<file path="src/rtl/branch_condition_unit.sv">
// branch_condition_unit
//   Consumer end of the 18-bit magnitude comparator. It keeps the last one-hot
//   compare result in a flag register, accepts one conditional branch at a
//   time, resolves the branch condition against those flags and presents the
//   next PC to fetch over a valid/ready handshake.
// Ports
//   clk, rst_n                  clock, synchronous active-low reset
//   cmp_valid/equal/greater/less comparator result strobe and flags
//   br_valid/ready/cond/target/fallthru  branch request handshake
//   redir_valid/ready/addr/taken         redirect handshake toward fetch
//   flags_valid, flag_eq/gt/lt  flag register state
//   err_flags                   sticky: a compare strobe was not one-hot
module branch_condition_unit #(
  parameter int ADDR_W = 18
) (
  input  logic              clk,
  input  logic              rst_n,
  input  logic              cmp_valid,
  input  logic              cmp_equal,
  input  logic              cmp_greater,
  input  logic              cmp_less,
  input  logic              br_valid,
  output logic              br_ready,
  input  logic [2:0]        br_cond,
  input  logic [ADDR_W-1:0] br_target,
  input  logic [ADDR_W-1:0] br_fallthru,
  output logic              redir_valid,
  input  logic              redir_ready,
  output logic [ADDR_W-1:0] redir_addr,
  output logic              redir_taken,
  output logic              flags_valid,
  output logic              flag_eq,
  output logic              flag_gt,
  output logic              flag_lt,
  output logic              err_flags
);

  localparam logic [2:0] C_ALW = 3'd0, C_EQ = 3'd1, C_NE = 3'd2, C_GT = 3'd3,
                         C_LT  = 3'd4, C_GE = 3'd5, C_LE = 3'd6, C_NEV = 3'd7;

  typedef enum logic [1:0] {S_IDLE, S_EVAL, S_WAIT_FLAGS, S_REDIRECT} state_t;

  state_t              r_state, w_state_nxt;
  logic [2:0]          r_cond;
  logic [ADDR_W-1:0]   r_target, r_fallthru;
  logic                r_flags_valid, r_eq, r_gt, r_lt, r_err;
  logic                r_redir_valid, r_redir_taken;
  logic [ADDR_W-1:0]   r_redir_addr;

  logic w_cmp_onehot, w_cmp_ok, w_br_fire, w_needs_flags, w_taken;
  logic w_capture, w_redir_load, w_redir_clr;

  // exactly one of three bits set: odd parity rules out 0 and 2, and the AND
  // rules out all three
  assign w_cmp_onehot = (cmp_equal ^ cmp_greater ^ cmp_less) &
                        ~(cmp_equal & cmp_greater & cmp_less);
  assign w_cmp_ok     = cmp_valid & w_cmp_onehot;

  assign br_ready      = (r_state == S_IDLE) & rst_n;
  assign w_br_fire     = br_valid & br_ready;
  assign w_needs_flags = (r_cond != C_ALW) && (r_cond != C_NEV);

  always_comb begin
    w_taken = 1'b0;
    case (r_cond)
      C_ALW:   w_taken = 1'b1;
      C_EQ:    w_taken = r_eq;
      C_NE:    w_taken = ~r_eq;
      C_GT:    w_taken = r_gt;
      C_LT:    w_taken = r_lt;
      C_GE:    w_taken = r_gt | r_eq;
      C_LE:    w_taken = r_lt | r_eq;
      default: w_taken = 1'b0;
    endcase
  end

  always_comb begin
    w_state_nxt  = r_state;
    w_capture    = 1'b0;
    w_redir_load = 1'b0;
    w_redir_clr  = 1'b0;
    case (r_state)
      S_IDLE: if (w_br_fire) begin
        w_capture   = 1'b1;
        w_state_nxt = S_EVAL;
      end
      S_EVAL: if (w_needs_flags && !r_flags_valid) begin
        w_state_nxt = S_WAIT_FLAGS;
      end else begin
        w_redir_load = 1'b1;
        w_state_nxt  = S_REDIRECT;
      end
      // the new flags land at the same edge, so EVAL sees them next cycle
      S_WAIT_FLAGS: if (w_cmp_ok) w_state_nxt = S_EVAL;
      S_REDIRECT: if (redir_ready) begin
        w_redir_clr = 1'b1;
        w_state_nxt = S_IDLE;
      end
      default: w_state_nxt = S_IDLE;
    endcase
  end

  always_ff @(posedge clk) begin
    if (!rst_n) begin
      r_state       <= S_IDLE;
      r_cond        <= C_ALW;
      r_target      <= '0;
      r_fallthru    <= '0;
      r_flags_valid <= 1'b0;
      r_eq          <= 1'b0;
      r_gt          <= 1'b0;
      r_lt          <= 1'b0;
      r_err         <= 1'b0;
      r_redir_valid <= 1'b0;
      r_redir_taken <= 1'b0;
      r_redir_addr  <= '0;
    end else begin
      r_state <= w_state_nxt;
      // flag register tracks the comparator in every state
      if (w_cmp_ok) begin
        r_flags_valid <= 1'b1;
        r_eq          <= cmp_equal;
        r_gt          <= cmp_greater;
        r_lt          <= cmp_less;
      end else if (cmp_valid) begin
        r_err <= 1'b1;
      end
      if (w_capture) begin
        r_cond     <= br_cond;
        r_target   <= br_target;
        r_fallthru <= br_fallthru;
      end
      if (w_redir_load) begin
        r_redir_valid <= 1'b1;
        r_redir_taken <= w_taken;
        r_redir_addr  <= w_taken ? r_target : r_fallthru;
      end else if (w_redir_clr) begin
        r_redir_valid <= 1'b0;
      end
    end
  end

  assign redir_valid = r_redir_valid;
  assign redir_addr  = r_redir_addr;
  assign redir_taken = r_redir_taken;
  assign flags_valid = r_flags_valid;
  assign flag_eq     = r_eq;
  assign flag_gt     = r_gt;
  assign flag_lt     = r_lt;
  assign err_flags   = r_err;

endmodule

</file>
<file path="config.mk">
export PLATFORM = asap7
export DESIGN_NAME = branch_condition_unit
export DESIGN_NICKNAME = d
export VERILOG_FILES = /design/src/rtl/branch_condition_unit.sv
export SDC_FILE = /design/constraint.sdc
export NUM_CORES = 1
export LEC_CHECK = 0
export BUFFER_PORTS_ARGS = -buffer_cell BUFx2_ASAP7_75t_R
export CAP_MARGIN = 20
export CORE_MARGIN = 1
export CORE_UTILIZATION = 45
export CORNER = WC
export DETAILED_ROUTE_END_ITERATION = 6
export PLACE_DENSITY_LB_ADDON = 0.05
export SKIP_LAST_GASP = 1
export SLEW_MARGIN = 20
export SYNTH_ARGS = -nofsm -noshare
export SYNTH_HDL_FRONTEND = slang
export SYNTH_SLANG_ARGS = --single-unit
</file>
<file path="constraint.sdc">
# times in ps, capacitances in fF
create_clock -name clk -period 760 [get_ports clk]
set_input_delay 114 -clock clk [delete_from_list [all_inputs] [get_ports clk]]
set_output_delay 114 -clock clk [all_outputs]
set_load 10 [all_outputs]
</file>
Word level (Yosys, flattened, before mapping)
Index checks and enable logic that the tools add are counted.

word-level totals
  register bits = 66
  input bits = 47

cells by class
  equality and inequality tests = 13
  muxes and demuxes = 15
  bitwise operators = 13
  reductions and logical operators = 9

operators with widths
  kind                                                 number
  2-to-1 mux 18 bit                                    1
  equality test 3 bit, second input constant           3
  2-to-1 mux 1 bit                                     9
  one-hot mux 2 bit (4 select lines)                   1
  one-hot mux 1 bit (7 select lines)                   1
  bitwise AND 1 bit                                    6
  equality test 3 x 2 -> 1 bit, second input constant  2
  2-to-1 mux 2 bit                                     3
  != test 2 bit, second input constant                 3
  equality test 2 bit, second input constant           2
  equality test 3 x 1 -> 1 bit, second input constant  1
  zero test 3 bit                                      1
  != test 3 bit, second input constant                 1
  inverter 1 bit                                       3
  AND reduction 3 bit                                  1
  nonzero test 3 bit                                   1
  equality test 2 x 1 -> 1 bit, second input constant  1
  logical AND 1 bit                                    2
  zero test 2 bit                                      1
  OR 1 bit                                             2
  AND reduction 2 bit                                  1
  nonzero test 2 bit                                   1
  bitwise XOR 1 bit                                    2
  zero test 1 bit                                      1

Depth between registers and ports, before layout
Gate-level depths: netlist of the first run.

  word-level depth = 7
  depth in mapped cells = 7
  gate-level depth less buffers = 5

Worst setup path before layout of the first run
OpenSTA, ideal clock, no wires.

  path type = input to output
  start point = input port rst_n
  end point = output port br_ready
  arrival time = 302.8 ps
  data required time = 646.0 ps
  slack = 343.2 ps
  stages on the path = 3
  path through = BUFx2 -> BUFx2 -> AND3x1

between the ends
  longest elaborated chain between the ends = 1

RTL lines
  element            RTL line  text
  from (decl)        17        input logic rst_n,
  bitwise AND 1 bit  59        assign br_ready = (r_state == S_IDLE) & rst_n;
  to (decl)          23        output logic br_ready,

No other way between the ends.

Worst setup path in the final report of the first run
  start point = register r_cond[1]
  end point = register r_redir_taken (netlist: redir_taken)

between the ends
  longest elaborated chain between the ends = 5
  elaborated cells between the ends (all ways) = 14
  classes of those cells = 7 x eq/ne; 3 x mux; 4 x reduce/logical

RTL lines
  element                                                     RTL line  text
  from (decl)                                                 44        logic [2:0] r_cond;
  from (signal assigned)                                      129       r_cond <= br_cond;
  != test 3 bit / nonzero test 3 bit (equally long branches)  61        assign w_needs_flags = (r_cond != C_ALW) && (r_cond != C_NEV);
  logical AND 1 bit                                           61
  logical AND 1 bit                                           87        S_EVAL: if (w_needs_flags && !r_flags_valid) begin
  2-to-1 mux 1 bit                                            87
  2-to-1 mux 1 bit                                            82        case (r_state)
  to (signal assigned)                                        135       r_redir_taken <= w_taken;
  to (decl)                                                   47        logic r_redir_valid, r_redir_taken;

Parallel ways exist; a longest one is shown, timed or not.
A chain may end at the register's enable or synchronous reset.

==> results.md, run 1 <==
Power and ir drop:
- The static power due to leakage is 679.7 nW.
- Dividing total power by cell area gives a power density of 3966 nW/um^2.
- The maximum vdd drop is 0.001216 V.

Critical path:
- The highest net fanout along the worst path is 19.
- The data required time of the worst path is 833 ps.
- The number of buffers and inverters on the critical path is 1.
- Broken down by cell family, the worst path's largest delay share belongs to simple AND/OR/NAND/NOR gates.
- The largest single stage delay on the critical path is 128 ps.
- The critical path endpoint category is a flip-flop.
- The slack of the worst reg-to-reg path is 273 ps.
- The cell with the largest stage delay on the worst path is OR4x1.
- The number of cell instances on the worst register-to-register path is 5.
- The worst path arrival time is 560 ps.
- The startpoint class of the critical path is a flip-flop.
- The worst register-to-register path begins at r_cond[1].
- The path type of the worst setup path is reg2reg.
- The signal on the critical path passes through INVx1 > AND4x1 > OR4x1 > NOR2x2 > OA211x2.
- The destination of the worst register-to-register timing path is redir_taken.

Place:
- The weighted congestion at the end of routability-driven global placement is 0.5178.
- The count of buffers added on input and output ports is 72.
- The placed instances occupy a cell area of 49.81 um^2.
- The HPWL after detailed placement is 630.3 um.
- The number of placed instances, taps included is 474.

Yosys:
- Counting flops and latches in the post-synthesis netlist gives 66.
- By area, the combinational part of the netlist is dominated by compound AO/OA/AOI/OAI gates.
- By area the synthesized netlist is led by DFFHQNx1 (43%), AND3x1 (8.7%), AO21x1 (8.7%), AND2x2 (7.5%), OA211x2 (6.2%).
- The cell area that synthesis handed to floorplanning was 45.21 um^2.
- The synthesized-area fraction occupied by xor and xnor cells is 0.003547.
- The distinct cell type count of the synthesized netlist is 24.
- Of all flip-flops after synthesis, the portion carrying an async set or reset was 0.
- Synthesis produced a netlist with a net count of 409.
- The average instance area after synthesis is 0.1249 um^2.
- The adder-cell share of the synthesized area is 0.
- The fraction of the mapped netlist area in compound gates was 0.2322.
- The count of mapped cells out of synthesis is 362.
- The largest area contributor in the netlist is DFFHQNx1.
- The most used flip-flop cell after synthesis is DFFHQNx1.
- For this run, the number of Yosys warnings is 1.
- The share of synthesized cell area in and, or, nand and nor gates is 0.2241.
- Of the post-synthesis cell area, the dominant cell type holds 0.4257.
- The sequential area share after synthesis is 0.4257.

STA:
- Setup violations remaining at the end of the flow were counted as 0.
- Measured against its own limit, the worst slew margin works out to 0.3135.
- The max-slew violation count came to 0.
- The share of the clock period used by the worst path is 0.6412.
- Setup repair after global routing left no endpoint under its margin.
- The peak clock frequency supported by timing is 2052 MHz.
- In the final timing run, aggregate negative setup slack is 0 ps.
- The minimum clock period after layout is 487.3 ps.
- The clock arrives with 9.726 ps of skew.
- The total count of hold-check failures in the final report was 0.
- For the pin with the worst max-slew slack, the measured transition is 219.7 ps.

CTS:
- Counting every sink on the clock net gives 66.
- The post-cts gate resize count is 0.
- No sink is reached through more buffers than the 2 on the longest clock path.
- The clock buffer count from CTS is 9.
- For the worst-skew pair, the clock arrives at the later sink with an insertion delay of 98 ps.
- In this run, post-CTS hold repair placed 0 buffers.
- The total setup buffers inserted after CTS is 0.
- The number of H-tree levels is 3.
- TritonCTS built the clock tree.
- The root buffer cell is BUFx2.
- The clock edge transition at the registers on the reported setup and hold paths is 55 ps.

Worst hold path:
- The worst hold path depth is 2.
- The worst min-delay path category is in2reg.
- The worst hold path terminates at r_target[7].
- In this run the most critical hold path is launched from br_target[7].

Floorplan:
- The effective utilization at floorplan is 0.4656.
- The placement row count is 36.
- The chip height is 12.02 um.
- The total area inside the core boundary comes to 97.10 um^2.
- The die is 12.02 um wide.
- The number of top-level pins is 73.
- The area of the die is 144.6 um^2.

Global route:
- The total overflow left after global routing is 0.
- The via count of the first global-routing pass is 3237.
- Entering global routing, the biggest net connects 40 pins.
- The first global-routing pass estimated 1444 um of wire.
- The all-layer global routing usage is 0.07758.

Route:
- The final antenna-violating net count is 0.
- In this run, the number of DRC markers left after iteration 0 of detailed routing was 89.
- Summing over every cut layer, the via total after detailed routing is 3199.
- The total iterations of the first detailed-routing run is 4.
- The via density per instance is 6.529.
- The average wire per standard cell is 1.816 um.
- After detailed routing, the number of remaining DRC violations is 0.
- The total wirelength of the detailed-routed design is 890 um.

Layout:
- At the end of the flow the core is filled with cells to 0.5369.
- The ratio of cells with drive above 1 in the final layout is 0.3923.
- The finished layout holds 490 standard cells, fillers aside.
- The number of antenna diodes in the final layout is 0.
- For this run, the post-layout net count is 460.
- Relative to the synthesized area, the layout overhead comes to 15.32%.
- The finished cells cover 52.14 um^2.

Flow run:
- The count of maximum capacitance violations is 0.

Status:
- The flow ran to the end, and the final reports show no timing, DRC or antenna violations.
==> where the power goes <==
part	internal, mW	leakage [nW]	switching (mW)
registers	0.0896	177	0.00301
clock network	0.0456	43.8	0.0296
logic	0.0147	459	0.0235
total	0.150	680	0.0561
==> placed cells by master (no fill, tap or decap), drive strengths merged <==
cell     n
BUF     90
DFFHQN  66
INV     50
AND3    45
AO21    45
AND2    40
OA211   24
NOR2    22
AO221   19
OA21     4
NAND2    3
AOI21    3
AND4     2
OAI21    2
OR4      1
OR2      1
XOR2     1
==> flip-flops by register name, summed over array words and instances (netlist names) <==
| signal | cells |
|---|---|
| flag_gt | 1 |
| flag_eq | 1 |
| redir_addr | 18 |
| flags_valid | 1 |
| flag_lt | 1 |
| redir_valid | 1 |
| r_fallthru | 18 |
| err_flags | 1 |
| r_target | 18 |
| redir_taken | 1 |
| r_cond | 3 |
| r_state | 2 |
==> cell usage after synthesis, types with 2 or more instances <==
library cell	n
AND2x2	39
AO21x1	45
AOI21x1	3
NOR2x1	21
AND3x1	45
BUFx2	27
AND4x1	2
DFFHQNx1	66
BUFx6f	3
OAI21x1	2
INVx1	48
AO221x1	19
OA21x2	4
OA211x2	24
BUFx3	3
NAND2x1	3
==> worst max-delay path by stage <==
stage	slack, ps	to	depth (start not counted)	startpoint
floorplan	343	br_ready	3	rst_n
global placement	227	r_target[1]	6	rst_n
detailed placement	217	r_target[1]	6	rst_n
CTS	271	redir_taken	5	r_cond[1]
global route	252	redir_taken	5	r_cond[1]
finish	273	redir_taken	5	r_cond[1]
==> stage by stage <==
stage,power [mW],hold WS [ps],worst slack [ps]
2_1_floorplan,0.1311,82.02,343.2
5_1_grt,0.2128,25.58,252.4
4_1_cts,0.2077,36.71,271.2
3_5_place_dp,0.1353,85.18,217.4
3_3_place_gp,0.1352,84.38,227.2
6_report,0.2068,39.03,272.7
==> layer usage <==
layer,GRT usage,routed length (um),vias to the layer above
M1,-,-,1317
M2,0.1491,334,1687
M3,0.1619,448,143
M4,0.03068,55,52
M5,0.03704,52,0
M6,0,0,0
M7,0,0,-
==> kinds of logic (layout without fill, tap and decap cells) <==
| group | after synthesis | after routing |
|---|---|---|
| xor gates and xnor gates | 1 | 1 |
| and+or+nand+nor | 114 | 114 |
| buffers and inverters | 84 | 140 |
| AOI/OAI and AO/OA | 97 | 97 |
| DFF | 66 | 66 |
==> area by class of cell <==
type	count	area (um^2)
timing repair buffer	74	5.409
fill	585	44.96
tap	72	2.100
inverter	50	2.260
clock buffer	16	2.333
sequential	66	19.25
multi-input combinational	212	20.79
No activity file was read; power rests on OpenSTA's default activity.
==> run 2: changes to the inputs <==
==> constraint.sdc (replaced) <==
# times in ps, capacitances in fF
create_clock -name clk -period 480 [get_ports clk]
set_input_delay 72 -clock clk [delete_from_list [all_inputs] [get_ports clk]]
set_output_delay 72 -clock clk [all_outputs]
set_load 10 [all_outputs]
==> run 2 against run 1 <==
Clock power is 2% higher; total power is 40% higher; via count rose by 4.7%; register-to-register slack lost 230 ps; maximum frequency grew 11%; routed wire length is 4.0% higher; clock skew is 0.14 ps higher.
==> results.md, run 2 (synthesis results as in run 1) <==
CTS:
- The clock net in this run drives a total of 66 sinks.
- The clock passes through at most 2 buffers.
- The clock edge transition at the registers on the reported setup and hold paths is 48 ps.
- The TritonCTS clock tree is built.
- For the worst-skew pair, the clock arrives at the later sink with an insertion delay of 95 ps.
- In this run, CTS created clock tree buffers numbering 9.
- The number of H-tree levels is 3.
- The root buffer cell is BUFx2.

Floorplan:
- In this run the count of I/O pins placed on the die edge is 73.
- The floorplan has 36 rows.
- The width of the chip is 12.02 um.
- The total area inside the core boundary comes to 97.10 um^2.
- The initial utilization of the core area, before any placement, comes to 0.4656.
- The area of the die is 144.6 um^2.
- The chip height is 12.02 um.

Place:
- The total of buffers placed on input and output ports is 72.
- The half-perimeter wire length after detailed placement is 633.1 um.
- After detailed placement, the total cell area comes to 50.02 um^2.
- The pre-CTS worst setup slack is 52.27 ps.
- The number of placed instances, taps included, is 476.
- The congestion estimate from routability-driven global placement came to 0.5033.

STA:
- The post-route clock skew is 9.865 ps.
- The share of the clock period used by the worst path is 0.9178.
- The peak clock frequency supported by timing is 2270 MHz.
- In the post-route analysis, the smallest setup slack over all paths is 39.46 ps.
- The total negative setup slack is 0 ps.
- The remaining max-slew budget at the tightest pin is 0.2984.
- Across all hold checks on the routed design, the worst slack comes to 7.123 ps.
- Setup repair after global routing left no endpoint under its margin.
- The transition time at the pin with the least slew margin is 224.5 ps.
- The minimum clock period after layout is 440.5 ps.
- The final count of negative-setup-slack endpoints is 0.
- The total count of hold-check failures in the final report is 0.
- The max-slew violation count was 0.

Layout:
- The number of non-filler instances in the completed layout is 528.
- Leaving out fill and tap cells, the most frequent cell in the layout is BUFx2.
- Relative to the synthesized area, the layout overhead comes to 19.61%.
- In the final layout, flip-flops and latches occupy 19.25 um^2.
- The number of nets in the layout is 499.
- The number of fill cells is 564.
- In the layout the commonest cells are BUFx2 (121), DFFHQNx1 (66), INVx1 (47).
- 0 antenna diodes ended up in the layout.
- In the final layout, the share of cells above drive strength 1 is 0.4430.
- With fillers left out, the area of the finished cells amounts to 54.08 um^2.
- Summing all multi-input logic gate instances after layout gives 20.79 um^2.

Worst hold path:
- The min-delay analysis places its worst path in the category in2reg.
- The worst hold path begins at br_fallthru[14].

Power and ir drop:
- The switching portion of total power is 0.3012.
- The share of total power dissipated in sequential elements is 0.508.
- The share of total power dissipated in combinational logic is 0.228.
- Power spread over the standard cell area amounts to 5350 nW/um^2.
- The internal portion of total power is 0.2015 mW.
- The analysis attributes to net switching a power of 0.08714 mW.
- For this design the static power due to leakage is 695.9 nW.
- The share of total power dissipated in the clock network is 0.265.
- VDD sags by at most 0.001955 V.

Critical path:
- The worst path arrival time is 529 ps.
- The critical path is of the reg2reg type.
- The most critical setup path has its startpoint at r_cond[1].
- The launching point of the worst reg2reg path is r_cond[1].
- Along the worst path, the maximum fanout reaches 14.
- The critical path endpoint category is a flip-flop.
- At the worst endpoint, the required time is 569 ps.
- The startpoint class of the critical path is a flip-flop.

Route:
- The final antenna-violating net count is 0.
- The first TritonRoute pass finished after 4 iterations.
- The count of unresolved DRC violations after routing is 0.
- For this block, the via count after detailed routing is 3348.
- Dividing the detail-routed wire length by the instance count gives 1.754 um.
- In this run, the number of DRC markers left after iteration 0 of detailed routing was 120.
- The total wirelength of the detailed-routed design is 926 um.
- The via density per instance is 6.341.

Flow run:
- Max-cap violations in this run came to 0.

Global route:
- Entering global routing, the biggest net connects 64 pins.
- The wire length of the first global-routing pass is 1496 um.
- The via count of the first global-routing pass was 3288.
- The final global-route overflow total is 0.
- In the global route stage, overall resource usage came out at 0.07970.

Status:
- The run finished with clean final reports.
[run 2: changes by cell type in the layout (fill, tap and decap cells not counted)]
cell / change
BUFx4f: +2
BUFx24: -2
BUFx6f: +1
BUFx2: +38
INVx3: +1
BUFx10: -2
[run 2: path summary, 6_finish.rpt]
| path | to | slack [ps] | cells past startpoint |
|---|---|---|---|
| max | redir_addr[5] | 39 | 6 |
| min | r_fallthru[14] | 7 | 2 |
| max reg2reg | redir_addr[5] | 39 | 6 |
| min reg2reg | flags_valid | 84 | 1 |
[run 2: per-stage QoR]
stage / power, mW / util
2_1_floorplan: 0.2073 / -
3_3_place_gp: 0.2144 / 0.5152
3_5_place_dp: 0.2146 / 0.5152
4_1_cts: 0.2886 / 0.5411
5_1_grt: 0.2978 / 0.5569
6_report: 0.2893 / 0.5569
[run 2: what timing repair did]
action,in CTS,in global routing
hold buffers,16,21
setup buffers,0,0
endpoints found under the hold margin,16,21
resized for setup,0,0
[run 2: critical path, stage by stage (launching register included)]
cell	delay [ps]
DFFHQNx1	108
INVx1	33
AND4x1	33
OR4x1	86
BUFx2	67
OA211x2	60
AO221x1	47
[run 2: routing by layer]
metal / global-route usage / share of wire / vias to the layer above / wire length, um
M7: 0 / 0 / - / 0
M6: 0 / 0 / 0 / 0
M5: 0.04097 / 0.058 / 0 / 54
M4: 0.02362 / 0.063 / 53 / 58
M3: 0.1644 / 0.50 / 164 / 462
M2: 0.1602 / 0.38 / 1737 / 350
M1: - / - / 1394 / -
[run 2: cell type report]
class                           instances  area share
Inverter                               50     0.04179
Timing Repair Buffer                  113      0.1539
Clock inverter                          1    0.001348
Multi-Input combinational cell        212      0.3845
Clock buffer                           14     0.02373
Sequential cell                        66      0.3559
Tap cell                               72     0.03882
[run 2: power groups by stage]
stage / clock network [mW] / logic [mW] / registers [mW]
6_report: 0.0766 / 0.0659 / 0.147
3_5_place_dp: 0 / 0.0622 / 0.152
2_1_floorplan: 0 / 0.0560 / 0.151
4_1_cts: 0.0776 / 0.0640 / 0.147
5_1_grt: 0.0809 / 0.0694 / 0.147
3_3_place_gp: 0 / 0.0620 / 0.152
